File: config.mk
export PLATFORM = ihp-sg13g2
export DESIGN_NAME = gp_regfile
export DESIGN_NICKNAME = d
export VERILOG_FILES = /design/src/rtl/gp_regfile.sv
export SDC_FILE = /design/constraint.sdc
export NUM_CORES = 1
export LEC_CHECK = 0
export ABC_CLOCK_PERIOD_IN_PS = 3900
export BUFFER_PORTS_ARGS = -buffer_cell sg13g2_buf_2
export CORE_ASPECT_RATIO = 0.9
export CORE_MARGIN = 30
export CORE_UTILIZATION = 55
export CTS_BUF_LIST = sg13g2_buf_2
export CTS_CLUSTER_DIAMETER = 40
export DETAILED_ROUTE_END_ITERATION = 8
export PLACE_DENSITY = 0.84
export SLEW_MARGIN = 20
export SYNTH_ARGS = -nofsm -noshare
export SYNTH_HDL_FRONTEND = slang
export SYNTH_SLANG_ARGS = --single-unit
export TNS_END_PERCENT = 50
File: constraint.sdc
create_clock -name clk -period 3.9 [get_ports clk]
set_clock_uncertainty 0.1 [all_clocks]
set_input_delay 0.39 -clock clk [delete_from_list [all_inputs] [get_ports clk]]
set_output_delay 0.39 -clock clk [all_outputs]
set_load 0.01 [all_outputs]
File: src/rtl/gp_regfile.sv
// gp_regfile: general-purpose register file with a per-register busy scoreboard.
//
// Ports:
//   clk, reset              clock (rising edge), asynchronous active-high reset
//   rsv_valid, rsv_addr     request to mark a register busy
//   rsv_ready               reservation accepted this cycle (combinational)
//   wr_enable, wr_addr,
//   wr_data                 write request (one per cycle)
//   wr_done                 registered one-cycle commit pulse
//   wr_err                  sticky: a write hit a register that was not busy
//   rd_a_addr/rd_a_data,
//   rd_b_addr/rd_b_data     two independent asynchronous read ports
//   busy                    per-register scoreboard bits
//
// Parameters: DATA_W, NUM_REGS (power of two), ADDR_W, HARDWIRE_R0 (register 0
// reads as zero, ignores writes and never becomes busy).
//
// Optional feature: define GP_REGFILE_BYPASS_EN to make a read port whose
// address matches an active write return wr_data in the same cycle.
module gp_regfile #(
  parameter int DATA_W      = 16,
  parameter int NUM_REGS    = 4,
  parameter int ADDR_W      = $clog2(NUM_REGS),
  parameter int HARDWIRE_R0 = 0
) (
  input  logic                clk,
  input  logic                reset,
  input  logic                rsv_valid,
  input  logic [ADDR_W-1:0]   rsv_addr,
  output logic                rsv_ready,
  input  logic                wr_enable,
  input  logic [ADDR_W-1:0]   wr_addr,
  input  logic [DATA_W-1:0]   wr_data,
  output logic                wr_done,
  output logic                wr_err,
  input  logic [ADDR_W-1:0]   rd_a_addr,
  input  logic [ADDR_W-1:0]   rd_b_addr,
  output logic [DATA_W-1:0]   rd_a_data,
  output logic [DATA_W-1:0]   rd_b_data,
  output logic [NUM_REGS-1:0] busy
);

  logic [DATA_W-1:0]   regs [NUM_REGS];
  logic [NUM_REGS-1:0] busy_q;
  logic [NUM_REGS-1:0] busy_next;
  logic                wr_r0_hw;
  logic                rsv_busy;

  // A write to hardwired register 0 is acknowledged but has no other effect.
  assign wr_r0_hw = (HARDWIRE_R0 != 0) && (wr_addr == '0);

  // A write landing on the reserved register this cycle frees it, so the
  // reservation may be accepted even if the register is currently busy.
  assign rsv_busy  = busy_q[rsv_addr] && !(wr_enable && (wr_addr == rsv_addr));
  assign rsv_ready = rsv_valid && !rsv_busy;

  // Write clears first, reservation sets afterwards: reserve wins on a tie.
  always_comb begin
    busy_next = busy_q;
    if (wr_enable) busy_next[wr_addr] = 1'b0;
    if (rsv_ready) busy_next[rsv_addr] = 1'b1;
    if (HARDWIRE_R0 != 0) busy_next[0] = 1'b0;
  end

  always_ff @(posedge clk or posedge reset) begin
    if (reset) begin
      regs    <= '{default: '0};
      busy_q  <= '0;
      wr_done <= 1'b0;
      wr_err  <= 1'b0;
    end else begin
      busy_q  <= busy_next;
      wr_done <= wr_enable;
      if (wr_enable && !wr_r0_hw) begin
        regs[wr_addr] <= wr_data;
        if (!busy_q[wr_addr]) wr_err <= 1'b1;
      end
    end
  end

  assign busy = busy_q;

  always_comb begin
    rd_a_data = regs[rd_a_addr];
`ifdef GP_REGFILE_BYPASS_EN
    if (wr_enable && !reset && (wr_addr == rd_a_addr)) rd_a_data = wr_data;
`endif
    if ((HARDWIRE_R0 != 0) && (rd_a_addr == '0)) rd_a_data = '0;
  end

  always_comb begin
    rd_b_data = regs[rd_b_addr];
`ifdef GP_REGFILE_BYPASS_EN
    if (wr_enable && !reset && (wr_addr == rd_b_addr)) rd_b_data = wr_data;
`endif
    if ((HARDWIRE_R0 != 0) && (rd_b_addr == '0)) rd_b_data = '0;
  end

endmodule

# After elaboration in Yosys (flattened, before gate mapping)
# Index checks and enable logic that the tools add are counted.
# W data, S select, Z words.
classes:
  n_addsub: 0
  multipliers: 0
  div: 0
  n_lt_le_gt_ge: 8
  n_eq_ne: 1
  n_shift: 0
  muxes: 19
  bitwise_logic: 7
  reduce_logical: 9
op_table:
  columns: ["cell", "n"]
  rows:
  - ["$mux W16", 5]
  - ["$bmux W16 S2", 2]
  - ["$bwmux W64", 1]
  - ["$demux W16 S2", 1]
  - ["$ge A3 B3 Y1 const B", 3]
  - ["$not A2 Y3", 3]
  - ["$mux W4", 2]
  - ["$logic_and A1 B1 Y1", 6]
  - ["$lt A2 B3 Y1 const B", 2]
  - ["$and A4 B4 Y4", 1]
  - ["$bmux W1 S2", 2]
  - ["$demux W1 S2", 2]
  - ["$ge A2 B1 Y1 const B", 2]
  - ["$mux W1", 4]
  - ["$not A4 Y4", 1]
  - ["$or A4 B4 Y4", 1]
  - ["$lt A3 B1 Y1 const B", 1]
  - ["$eq A2 B2 Y1", 1]
  - ["$logic_not A1 Y1", 2]
  - ["$reduce_and A2 Y1", 1]
  - ["$not A1 Y1", 1]
totals:
  regBits: 70
  latchBits: 0
  ramBits: 0
  romBits: 0
  memories: 0

# Depth between registers and ports, before layout
# Gate-level depths: netlist (run 1).
logic_depth:
  depth_word: 9
  depth_mapped: 5
  depth_no_buf: 4

# Least setup slack after synthesis (run 1)
# No wires, ideal clock.
synth_path:
  path_type: "input-to-output"
  from: "input rd_a_addr[0]"
  to: "output rd_a_data[10]"
  arrival_ps: 924
  required_ps: 3410
  path_slack_ps: 2486
  stages: 3
  n_path_buf: 2
  cell_sequence: "buf_2 -> buf_8 -> mux4_1"
synth_via:
  elab_chain_cells: 4
synth_rtl:
  columns: ["item", "line_no", "text"]
  rows:
  - ["start, declared", "36", "input logic [ADDR_W-1:0] rd_a_addr,"]
  - ["$not A2 Y3 (not written as such)", "84", "rd_a_data = regs[rd_a_addr];"]
  - ["$bmux W16 S2", "84", null]
  - ["$mux W16 (not written as such) (2 in a row)", "84", null]
  - ["end, declared", "38", "output logic [DATA_W-1:0] rd_a_data,"]
# No other way between the ends. The select of a mux whose other input is x is not followed.

# Worst setup path in the final report (run 1)
layout_path:
  from: "input rd_a_addr[0]"
  to: "output rd_a_data[6]"
# The elaborated chain is that of the path after synthesis.

==> results of run 1 <==
==> per-stage QoR <==
stage / worst slack (ps) / total power (uW)
finish: 2170 / 1760
CTS: 2170 / 1770
floorplan: 1980 / 1390
global route: 2140 / 1820
global placement: 2170 / 1510
detailed placement: 2170 / 1520
==> synth_stat cells, drive strengths merged <==
cell type  count  area, um2
mux2          64       1160
inv            2       10.9
nor2b          5       52.6
mux4          34       1300
a21o           2       25.4
nand2          3       21.8
or2            2       18.1
nand2b         3       27.2
dfrbpq        70       3430
xnor2          2       29.0
nand3          3       27.2
a21oi          5       45.4
nor2           1       10.9
nand3b         1       12.7
buf           16        294
==> worst max-delay path: stages <==
cell and delay (ps):
sg13g2_buf_2 50, sg13g2_buf_1 350, sg13g2_mux4_1 340, sg13g2_buf_2 100
==> final cells by class <==
cell class	count	area (um2)
flip-flops and latches	70	3430
repair buffers	93	795
inverters	2	10.9
clock buffers	17	154
clock inverters	10	54.4
multi-input cells	125	2730
fillers	530	4440
==> worst max-delay path by stage <==
stage,start,endpoint,cells past startpoint
after floorplan,reset,busy[0],1
after global placement,rd_b_addr[0],rd_b_data[6],4
after detailed placement,rd_a_addr[0],rd_a_data[6],4
after CTS,rd_a_addr[0],rd_a_data[6],4
after global routing,rd_b_addr[0],rd_b_data[1],4
final,rd_a_addr[0],rd_a_data[6],4
==> per-layer routing <==
metal   GRT usage (%)  vias up  wire (um)
Metal3           9.44       22       5410
Metal5              0        -          0
Metal1              -     1104          -
Metal4         0.0794        0        120
Metal2           14.0     1047       6520
==> logic make-up (layout without fill, tap and decap cells) <==
family / count (synthesis) / in the layout / share of synthesized area (%)
flops: 70 / 70 / 53.1
buf+inv: 18 / 122 / 4.72
xor+xnor: 2 / 2 / 0.449
simple gates: 18 / 18 / 2.64
mux: 98 / 98 / 38.0
compound gates: 7 / 7 / 1.10
==> power groups by stage <==
stage	logic, uW	registers [uW]	clock network (uW)
2_1_floorplan	210	1180	0
3_3_place_gp	317	1200	0
3_5_place_dp	320	1200	0
4_1_cts	322	1190	256
5_1_grt	340	1200	284
6_report	316	1190	254
==> sequential cells by signal (all words and copies together) (netlist names) <==
signal / cells
busy: 4
wr_done: 1
wr_err: 1
regs: 64
==> results.md, run 1 <==
Run status:
- The flow ran to the end, but the final reports show violations.
- The checks that failed: max-fanout violations.

Hold path:
- The class of the tightest hold or removal check is input pin to flip-flop.
- The destination of the worst hold path is wr_done.
- The worst hold path begins at wr_enable.
- The cell depth of the worst hold path is 1.

Setup path:
- The capture instance of the worst register-to-register path is wr_err.
- The critical path startpoint category is an input pin.
- The startpoint of the most critical register-to-register path is busy[3].
- The data arrival time of the worst path is approximately 1200 ps.
- The maximum fanout count along the critical path is 8.
- STA classifies the critical path endpoint as an output pin.
- For the worst setup path, the data required time is about 3400 ps.
- The minimum setup slack among reg-to-reg paths is 3140 ps.
- Measured in cells, the most critical reg-to-reg path has a length of 3.
- The critical path in this run is classified as input pin to output pin.

Final layout:
- The finished cells cover roughly 7200 um2.
- The synthesis-to-layout area growth is 11.0%.
- After the flow finishes, the layout carries non-filler instances totaling about 320.
- The antenna diode count is 0.
- In the layout the commonest cells are 83 x sg13g2_buf_2, 70 x sg13g2_dfrbpq_1, 64 x sg13g2_mux2_1, 34 x sg13g2_mux4_1, 27 x sg13g2_buf_1.
- The number of nets in the finished design is 337.
- In the final layout, the share of cells above drive strength 1 is a little over a quarter.
- At the end of the flow the core is filled with cells to 61.8%.
- The most common cell after layout, fill and taps aside is sg13g2_buf_2.

Drt:
- The total DRC errors in the routed layout is 0.
- The via count is about 2200.
- Once detail routing completed, the nets flagged for antenna violations numbered 0.
- After detailed routing, the average wire length per cell comes to approximately 38 um.
- For this block, the initial DRC count from the detailed router was 115.
- In the routed layout, each cell is associated on average with a via count of around 6.9.
- The routed design has 12000 um of wire.
- For this run, the detailed router's first-pass iteration total came to 4.

STA:
- The hold violation total from the final report is 0.
- The worst path needs about 1700 ps of the cycle, external delays included.
- The max-fanout violation count is 1.
- Static timing analysis puts the maximum clock frequency at 578 MHz.
- The ratio of final minimum period to clock period is between 40% and 50%.
- Headroom to the max-slew limit came out at slightly above 80%.
- For the pin with the worst max-slew slack, the measured transition is 448 ps.
- After routing, the total negative slack on setup checks comes to 0 ps.
- The number of pins with negative max-slew slack in the final report is 0.
- Across all hold checks on the routed design, the worst slack comes to slightly above 100 ps.
- The total setup violations reported at the end of the flow is 0.
- Setup repair after global routing left no endpoint under its margin.

Global routing:
- The total overflow left after global routing is 0.
- The first global-routing pass estimated 18100 um of wire.
- The number of antenna violations at the first check in global routing came to 0.
- The number of global-route vias before repair came to 2437.
- Entering global routing, the biggest net connects 17 pins.
- The overall routing resource usage is 5.75%.

Power:
- Summed over all nets, the switching power comes to approximately 350 uW.
- The clock power share is about 14%.
- The internal power summed over all cells is approximately 1400 uW.
- The maximum vdd ir drop is about 2.8 mV.
- Combinational logic is responsible for between 15 and 20% of the overall power.
- The sequential fraction of design power is between 60 and 70%.
- The power density of the placed cells is 245 nW/um2.
- The switching fraction of total power is roughly a fifth.
- The leakage power is between 0.3 and 0.4 uW.

Logic synthesis:
- Counting every instance in the synthesized netlist gives roughly 210.
- Of the synthesized area, sequential elements account for 53.1%.
- The post-synthesis instance area is about 6500 um2.
- The post-synthesis net count is 241.
- For this run, the number of Yosys warnings is 1.
- The number of distinct library cells after synthesis is 19.
- Averaged over all synthesized cells, the footprint is around 30 um2.
- The number of storage elements in the synthesis netlist is 70.

Floorplan:
- For this configuration, the core starts out at a cell density of ~56%.
- The die is between 150 and 200 um wide.
- The flow inserted 0 tap cells.
- Measured along the y axis, the die boundary spans ~160 um.
- The overall die area is 28400 um2.
- The row count is 27.
- The core region is 11600 um2.
- between 60 and 70 I/O pins were placed.

CTS:
- The clock buffer count from CTS is 17.
- The total number of clock tree sinks is 70.
- The TritonCTS clock tree is done.
- The source-to-sink clock delay at the later pin of the worst-skew pair is about 310 ps.
- Counting along the longest clock path gives a buffer depth of 2.
- The count of hold buffers inserted by post-cts repair is 0.
- The CTS H-tree depth is 4.
- In this run, post-CTS repair resized a total of 0 instances.
- The clock transition at the registers of the reported paths is roughly 60 ps.
- The root cell of the clock tree is sg13g2_buf_2.
- In this run the post-CTS setup repair buffer count came out at 0.

Place:
- Input and output buffers added on the ports amount to 66.
- The placed standard-cell area is between 6000 and 7000 um2.
- The weighted congestion reported at the end of routability-driven placement is 0.534.
- Detailed placement ended at an HPWL of 9450 um.
- After detailed placement, the design holds a cell count of 290.

Flow run:
- Across the run, the number of max-cap violations was 0.
Note: power is estimated with default switching activity, not from simulation.
==> inputs of run 2 (changes only) <==
- ABC_AREA: default -> 1
- ABC_CLOCK_PERIOD_IN_PS: 3900 -> 1500
- CORE_UTILIZATION: 55 -> 52
- PLACE_DENSITY: 0.84 -> 0.83
- clock period: 3.9 -> 1.5 ns (I/O delays scaled with it)
==> run 2 against run 1 <==
Against the previous run:
- the flow still finishes with violations (max-fanout violations)
- critical path depth is 6 higher
- clock power grew to 2.6 times the previous value
- power is 150% higher
- utilization is 1.4 points higher
- clock-buffer cell count stayed put
- non-clock buffer count is 55 higher
- final cell count is 89% higher
- register-to-register slack worse by 2600 ps
- synthesized cell count is 120% higher
- critical path type unchanged
- critical endpoint is now rsv_ready
- largest power group unchanged
==> results.md, run 2 <==
Final layout:
- The most common cell after layout, fill and taps aside is sg13g2_nand2_1.
- The register with the most flip-flops is regs.
- The number of nets in the finished design is 620.
- In the final layout, the share of cells above drive strength 1 is 16.8%.
- The synthesis-to-layout area growth is 18.8%.
- Fill cells in the final layout number roughly 700.
- The register with the most flip-flops in the layout has 64 of them.
- The cell area after layout is between 7000 and 8000 um2.
- The repair_antennas step left the layout with diodes totalling 0.
- Leaving out fill and tap cells, the most frequent cells in the layout are 142 x sg13g2_nand2_1, 91 x sg13g2_buf_2, 70 x sg13g2_dfrbpq_1, 64 x sg13g2_o21ai_1, 64 x sg13g2_a21oi_1.

Floorplan:
- After floorplanning, the core was sized to cover ~13000 um2.
- Tap insertion was completed with 0 tapcells.
- The row count is 28.
- The horizontal die dimension is 180 um.
- For this configuration, the core starts out at a cell density of between 50% and 60%.
- The overall die height is approximately 170 um.
- The overall die area is between 30000 and 40000 um2.
- The total I/O pin count is 67.

STA:
- At the pin with the least slew margin, the transition time is between 300 and 400 ps.
- The hold violation total from the final report was 0.
- The relative slew slack is approximately 85%.
- Based on the critical path, the design can be clocked at up to approximately 710 MHz.
- The max-fanout violation count is 1.
- The total setup violations reported at the end of the flow is 0.
- The time the final worst path needs with I/O delays and setup is ~1400 ps.
- The final sum of negative setup slack is 0 ps.
- The number of pins with negative max-slew slack in the final report came to 0.
- The worst path uses a little over nine tenths of the clock period.
- Setup repair after global routing left no endpoint under its margin.

Logic synthesis:
- Synthesis produced a netlist whose cell count is about 460.
- The post-synthesis net count is ~500.
- The average instance in the mapped netlist occupies around 15 um2.
- In the post-synthesis netlist, the cell with the most instances is sg13g2_nand2_1.
- The synthesized netlist contains 20 unique library cells.
- The post-synthesis share of cell area spent on and, or, nand and nor gates is between 10% and 20%.
- The number of storage elements in the synthesis netlist is 70.
- The commonest register cell after synthesis is sg13g2_dfrbpq_1.
- Sorting the synthesized cells by area gives the leading types as sg13g2_dfrbpq_1 51%, sg13g2_nand2_1 15%, sg13g2_a21oi_1 8.6%, sg13g2_o21ai_1 8.6%, sg13g2_a22oi_1 5.3%.
- The most area-hungry cell type in the Yosys netlist is sg13g2_dfrbpq_1.
- The area share of the largest cell type after synthesis is 51.0%.
- The number of warnings printed during yosys synthesis is 1.
- The synthesized netlist devotes roughly 23% of its cell area to compound gates.
- The post-synthesis mux area share is 0%.
- The post-synthesis instance area is 6720 um2.
- After synthesis, the largest family of logic cells by area is compound AO/OA/AOI/OAI gates.
- The fraction of the yosys area taken by sequential cells is about half.
- The commonest cells after synthesis are 142 x sg13g2_nand2_1, 70 x sg13g2_dfrbpq_1, 64 x sg13g2_a21oi_1, 64 x sg13g2_o21ai_1, 33 x sg13g2_a22oi_1.
- The fraction of synthesized cell area in xor and xnor cells is less than 1%.

Run status:
- The final reports fail on max-fanout violations.
- The run finished, with violations left.

Setup path:
- The endpoint required time on the critical path is about 1300 ps.
- The critical path is of the input pin to output pin type.
- The most critical setup path has its startpoint at rsv_addr[1].
- The logic depth of the worst register-to-register path is 7.
- The most frequent cell on the critical path is sg13g2_nand2_1.
- Along the worst path, the maximum fanout reaches 6.
- The minimum setup slack among reg-to-reg paths is 590 ps.
- The critical path startpoint category is an input pin.
- The startpoint identified for the worst register-to-register timing path is busy[0].
- On the worst path, the slowest cell contributes a delay of about 360 ps.
- STA classifies the critical path endpoint as an output pin.
- In this run the worst setup path terminates at rsv_ready.
- On the critical path, the stage with the largest delay is an instance of sg13g2_dlygate4sd3_1.
- The critical path goes through dlygate4sd3_1 > buf_2 > inv_1 > nand2_1 > nor2b_1 > nor2_1 > nand2_1 > nand2_1 > and2_1 > buf_2.
- In this run the critical register-to-register path is captured at busy[1].
- For the worst setup path, the data arrival time is around 1200 ps.

Drt:
- In the detailed route, the total length drawn on Metal3 is 6970 um.
- The total DRC errors in the routed layout is 0.
- The number of iterations in the first detailed-routing pass is 4.
- The routed design has about 16000 um of wire.
- Summed over all nets, wire length on Metal4 after detailed routing comes to about 710 um.
- The number of DRC markers in iteration 0 is approximately 250.
- The average vias per placed instance is 6.17.
- The remaining antenna violation count is 0.
- After detailed routing, the average wire length per cell comes to 26.3 um.
- The detailed router used layers up to and including Metal5.
- The length of routed wiring on Metal2 is ~8000 um.
- Across all layers, the routed design uses 3699 vias.

Place:
- After legalization and detailed placement, the total HPWL measured about 12000 um.
- After detailed placement, the total cell area comes to ~7400 um2.
- The weighted congestion reported at the end of routability-driven placement is between 0.5 and 0.6.
- Port buffering added between 60 and 70 buffers.

Power:
- In this run the power density over the cells is 548 nW/um2.
- The maximum vdd ir drop is about 7.6 mV.
- Summed over all cells, the static leakage comes to 0.332 uW.

Flow run:
- The count of maximum capacitance violations is 0.

CTS:
- For the worst-skew pair, the clock arrives at the later sink with an insertion delay of roughly 320 ps.
- No sink is reached through more buffers than the 2 on the longest clock path.
- The root cell of the clock tree is sg13g2_buf_2.
- The CTS H-tree depth is 4.
- The clock drives 70 sinks.
- The clock buffer count from CTS is 17.
- Hold repair after CTS inserted 20 buffers.
- Buffers added to address setup during post-CTS repair amount to 0.
- In this run, post-CTS repair resized a total of 0 instances.
- The TritonCTS clock tree is done.
- The clock transition at the registers of the reported paths is around 60 ps.

Global routing:
- The number of global-route vias before repair is around 3600.
- The overall routing resource usage is slightly above 7%.
- Entering global routing, the biggest net connects 17 pins.
- The first global-routing pass estimated between 20000 and 25000 um of wire.
- The number of antenna violations at the first check in global routing is 0.
- The total congestion overflow is 0.

Hold path:
- In this run the most critical hold path is launched from rsv_addr[0].
- The worst hold path belongs to the class input pin to flip-flop.
==> run 2: changes by cell type in the layout (fill, tap and decap cells not counted), sizes merged, moves of 25 or more <==
cell,before,now
a22oi,0,33
mux2,64,0
nand2,3,145
mux4,34,0
o21ai,0,64
buf,110,144
a21oi,5,64
inv,12,37
==> run 2: metal layers <==
layer | up-vias | GRT usage, %
Metal5 | - | 0
Metal4 | 6 | 0.0438
Metal3 | 149 | 11.3
Metal2 | 1674 | 17.4
Metal1 | 1870 | -
==> run 2: area by class of cell <==
class                      instances  area (um2)  area share, %
clock inverter                    10        54.4          0.681
sequential                        70        3430           42.9
multi-input combinational        328        2800           35.0
inverter                          27         156           1.95
timing repair buffer             148        1400           17.5
clock buffer                      17         154           1.93
==> run 2: how the worst min path moves through the flow <==
| stage | to | slack [ps] | depth (start not counted) |
|---|---|---|---|
| floorplan | wr_done | 80 | 0 |
| detailed placement | wr_err | 170 | 1 |
| global placement | wr_err | 170 | 1 |
| CTS | busy[3] | 0.7 | 5 |
| global route | wr_err | 3 | 4 |
| finish | busy[3] | 20 | 5 |
==> run 2: cell families (layout without fill, tap and decap cells) <==
| kind of cell | count (synthesis) | after routing |
|---|---|---|
| AO/OA/AOI/OAI | 161 | 161 |
| XOR/XNOR | 2 | 2 |
| buffers and inverters | 60 | 202 |
| flip-flops | 70 | 70 |
| AND/OR/NAND/NOR | 165 | 165 |
==> run 2: critical path: cells and delay by family <==
family | cells | cell delay, ps
buffers and inverters | 4 | 590
AND/OR/NAND/NOR | 6 | 420
==> run 2: through the flow <==
stage / instances / hold slack, ps / utilization, % / total power (uW) / setup WS, ps
detailed placement: 552 / 175 / 58.8 / 3720 / 321
global route: 600 / 2.73 / 63.2 / 4560 / 2.41
global placement: 552 / 174 / 58.8 / 3680 / 333
floorplan: 458 / 82.2 / - / 3410 / 435
finish: 600 / 22.8 / 63.2 / 4380 / 86.6
CTS: 599 / 0.741 / 63.0 / 4390 / 95.5
==> run 2: power by group <==
part,total [uW],internal [uW],switching [uW]
logic,700,305,394
clock network,660,240,420
registers,3020,2860,159
total,4380,3410,973
==> inputs of run 3 (changes only) <==
- ABC_AREA: 1 -> default
- CORE_MARGIN: 30 -> default
==> run 3 against run 2 <==
Against the previous run:
- the flow still finishes with violations (max-fanout violations)
- flip-flop and latch count did not move
- clock-buffer cell count did not move
- first-iteration DRC count fell by 52%
- clock power rose by 2%
- register-to-register slack improved by 140 ps
- maximum frequency rose by 4.3%
- utilization rose by 0.69 points
- non-clock buffer count fell by 26
- final area fell by 4.5%
- power rose by 5.3%
- worst hold slack improved by 42 ps
- largest power group unchanged
- highest routed layer is now Metal4
==> results.md, run 3 (same netlist as run 1, synthesis figures left out) <==
Run status:
- The flow ran to the end, but the final reports show violations.
- The final reports fail on max-fanout violations.

Place:
- The weighted congestion reported at the end of routability-driven placement is between 0.5 and 0.6.
- The count of buffers inserted at the top-level ports is between 60 and 70.
- The estimated wirelength of the detail-placed design is 8760 um.

STA:
- The number of pins with negative max-slew slack in the final report is 0.
- The max-fanout violation count came to 1.
- The final sum of negative setup slack is 0 ps.
- Of the available clock period, the critical path in the final layout requires 90.4%.
- The total setup violations reported at the end of the flow is 0.
- The relative slew slack is roughly nine tenths.
- The hold violation total from the final report is 0.
- At the pin with the least slew margin, the transition time is ~240 ps.
- Setup repair after global routing left no endpoint under its margin.
- Across all hold checks on the routed design, the worst slack comes to approximately 65 ps.
- The highest achievable clock rate is ~740 MHz.
- The worst path in the final design needs a cycle of 1360 ps, including I/O delays and setup.

Final layout:
- In the final layout, the share of cells above drive strength 1 is between 20% and 30%.
- The library cell used most frequently in the layout, excluding fill and tap cells, is sg13g2_buf_2.
- The top cell types in the final layout, fill and taps aside, are 92 x sg13g2_buf_2, 70 x sg13g2_dfrbpq_1, 64 x sg13g2_mux2_1, 34 x sg13g2_mux4_1, 23 x sg13g2_dlygate4sd3_1.
- From synthesis to final layout, the design area changed by 18.1%.
- The number of nets in the finished design is 366.
- The area of combinational cells with multiple inputs is 2730 um2.
- The repair_antennas step left the layout with diodes totalling 0.
- The register area is about 3400 um2.
- The register with the most flip-flops is regs.
- The layout has around 540 filler cells.
- The flip-flop count of the largest register, all copies and words added is between 60 and 70.

Drt:
- The final layout contains routed wiring with a total length of 11800 um.
- The number of iterations in the first detailed-routing pass is 4.
- After detailed routing, the number of remaining DRC violations is 0.
- The via count is between 2000 and 2500.
- Using the TritonRoute via totals, the vias-per-cell ratio works out to 6.47.
- The remaining antenna violation count is 0.
- The number of DRC markers in iteration 0 is between 100 and 150.
- Dividing the detail-routed wire length by the instance count gives about 34 um.

CTS:
- The buffer levels on the longest clock path is 2.
- Clock latency on the worst-skew pair, taken at its later pin, is about 330 ps.
- The clock transition at the registers of the reported paths is about 60 ps.
- The total number of clock tree sinks is 70.
- The CTS H-tree depth is 4.
- Once the clock tree was built, the setup fixing pass inserted 0 buffers.
- Gates resized during post-CTS repair numbered 0.
- TritonCTS built the clock tree.
- The clock buffer count from CTS is 17.
- In this run the clock root is driven by a sg13g2_buf_2.

Hold path:
- The worst hold path terminates at wr_err.
- The startpoint identified for the worst hold timing path is wr_addr[1].
- The class of the tightest hold or removal check is input pin to flip-flop.
- The cell depth of the worst hold path is 4.

Setup path:
- The worst register-to-register path begins at busy[3].
- The capture instance of the worst register-to-register path is wr_err.
- STA puts the critical path data arrival time at 1110 ps.
- The setup check on the worst reg-to-reg path leaves a slack of between 700 and 800 ps.
- The critical path in this run is classified as input pin to output pin.
- Counting cells, the worst reg-to-reg path comes to 3.
- The endpoint required time on the critical path is roughly 1300 ps.
- The critical path startpoint category is an input pin.
- In this run the worst path has a maximum fanout of 5.
- STA classifies the critical path endpoint as an output pin.

Floorplan:
- The flow inserted 0 tap cells.
- The core region area is 12000 um2.
- For this configuration, the core starts out at a cell density of 54.1%.
- The overall die area is about 21000 um2.
- The die is 141 um tall.
- In this run the count of I/O pins placed on the die edge is 67.
- The initialized floorplan defines 27 standard-cell rows.
- The die is around 150 um wide.

Global routing:
- The number of antenna violations at the first check in global routing came to 0.
- The maximum number of pins on one net before global-route repair is 17.
- Across every metal layer, demand over resource in global routing totals under 10%.
- The first-pass GRT wire length is roughly 18000 um.
- Global routing finished with a remaining overflow of 0.
- The number of global-route vias before repair is 2573.

Power:
- In this run the static leakage power is about 0.33 uW.
- The maximum vdd ir drop is slightly below 5 mV.
- For this design the ratio of total power to cell area is between 600 and 700 nW/um2.

Flow run:
- The count of maximum capacitance violations is 0.
[run 3: cell count changes in the layout (fill, tap and decap cells not counted), sizes merged, moves of 3 or more]
cell | before | now
nand2 | 145 | 3
mux2 | 0 | 64
o21ai | 64 | 0
a21oi | 64 | 5
mux4 | 0 | 34
a22oi | 33 | 0
buf | 144 | 116
inv | 37 | 12
nand3 | 7 | 3
nor2 | 4 | 1
[run 3: routing by layer]
metal   wire (um)  GRT usage [%]  vias to the layer above
Metal1          -              -                     1170
Metal2       6300           19.0                     1051
Metal3       5410           12.6                       16
Metal4         57              0                        0
Metal5          0              0                        -
[run 3: per-stage QoR]
step                cell area, um2  utilization [%]  total power [uW]  setup slack [ps]  cells
finish                        7630             63.8              4610               144    346
global route                  7630             63.8              4800              39.6    346
CTS                           7630             63.8              4630               145    346
detailed placement            7050             59.0              3950               296    296
global placement              7050             59.0              3920               325    296
floorplan                     6460                -              3610               435    213
[run 3: worst max-delay path by stage]
stage	slack (ps)	from	endpoint	cells after the start
6_report	140	rsv_addr[0]	rsv_ready	6
5_1_grt	40	rsv_addr[0]	rsv_ready	6
4_1_cts	150	rsv_addr[0]	rsv_ready	6
3_5_place_dp	300	wr_enable	regs[53]	5
3_3_place_gp	320	wr_enable	regs[54]	5
2_1_floorplan	430	reset	busy[0]	1
[run 3: cell type report]
cell class	count	area share [%]
timing repair buffer	122	16.4
inverter	2	0.166
clock inverter	10	0.713
sequential	70	44.9
clock buffer	17	2.02
multi-input combinational	125	35.7
[run 3: repair_timing]
action | CTS | global route
hold endpoints to repair | 71 | 0
hold buffers | 23 | 0
setup endpoints to repair | 0 | 0
[run 3: worst max-delay path, cell delays in order]
cell	delay (ps)
sg13g2_dlygate4sd3_1	340
sg13g2_buf_2	110
sg13g2_xnor2_1	100
sg13g2_nand3_1	200
sg13g2_a21oi_1	110
sg13g2_buf_2	100
[run 3: power breakdown]
group / switching [uW] / internal, uW
Clock: 430 / 240
Combinational: 310 / 543
Sequential: 177 / 2910
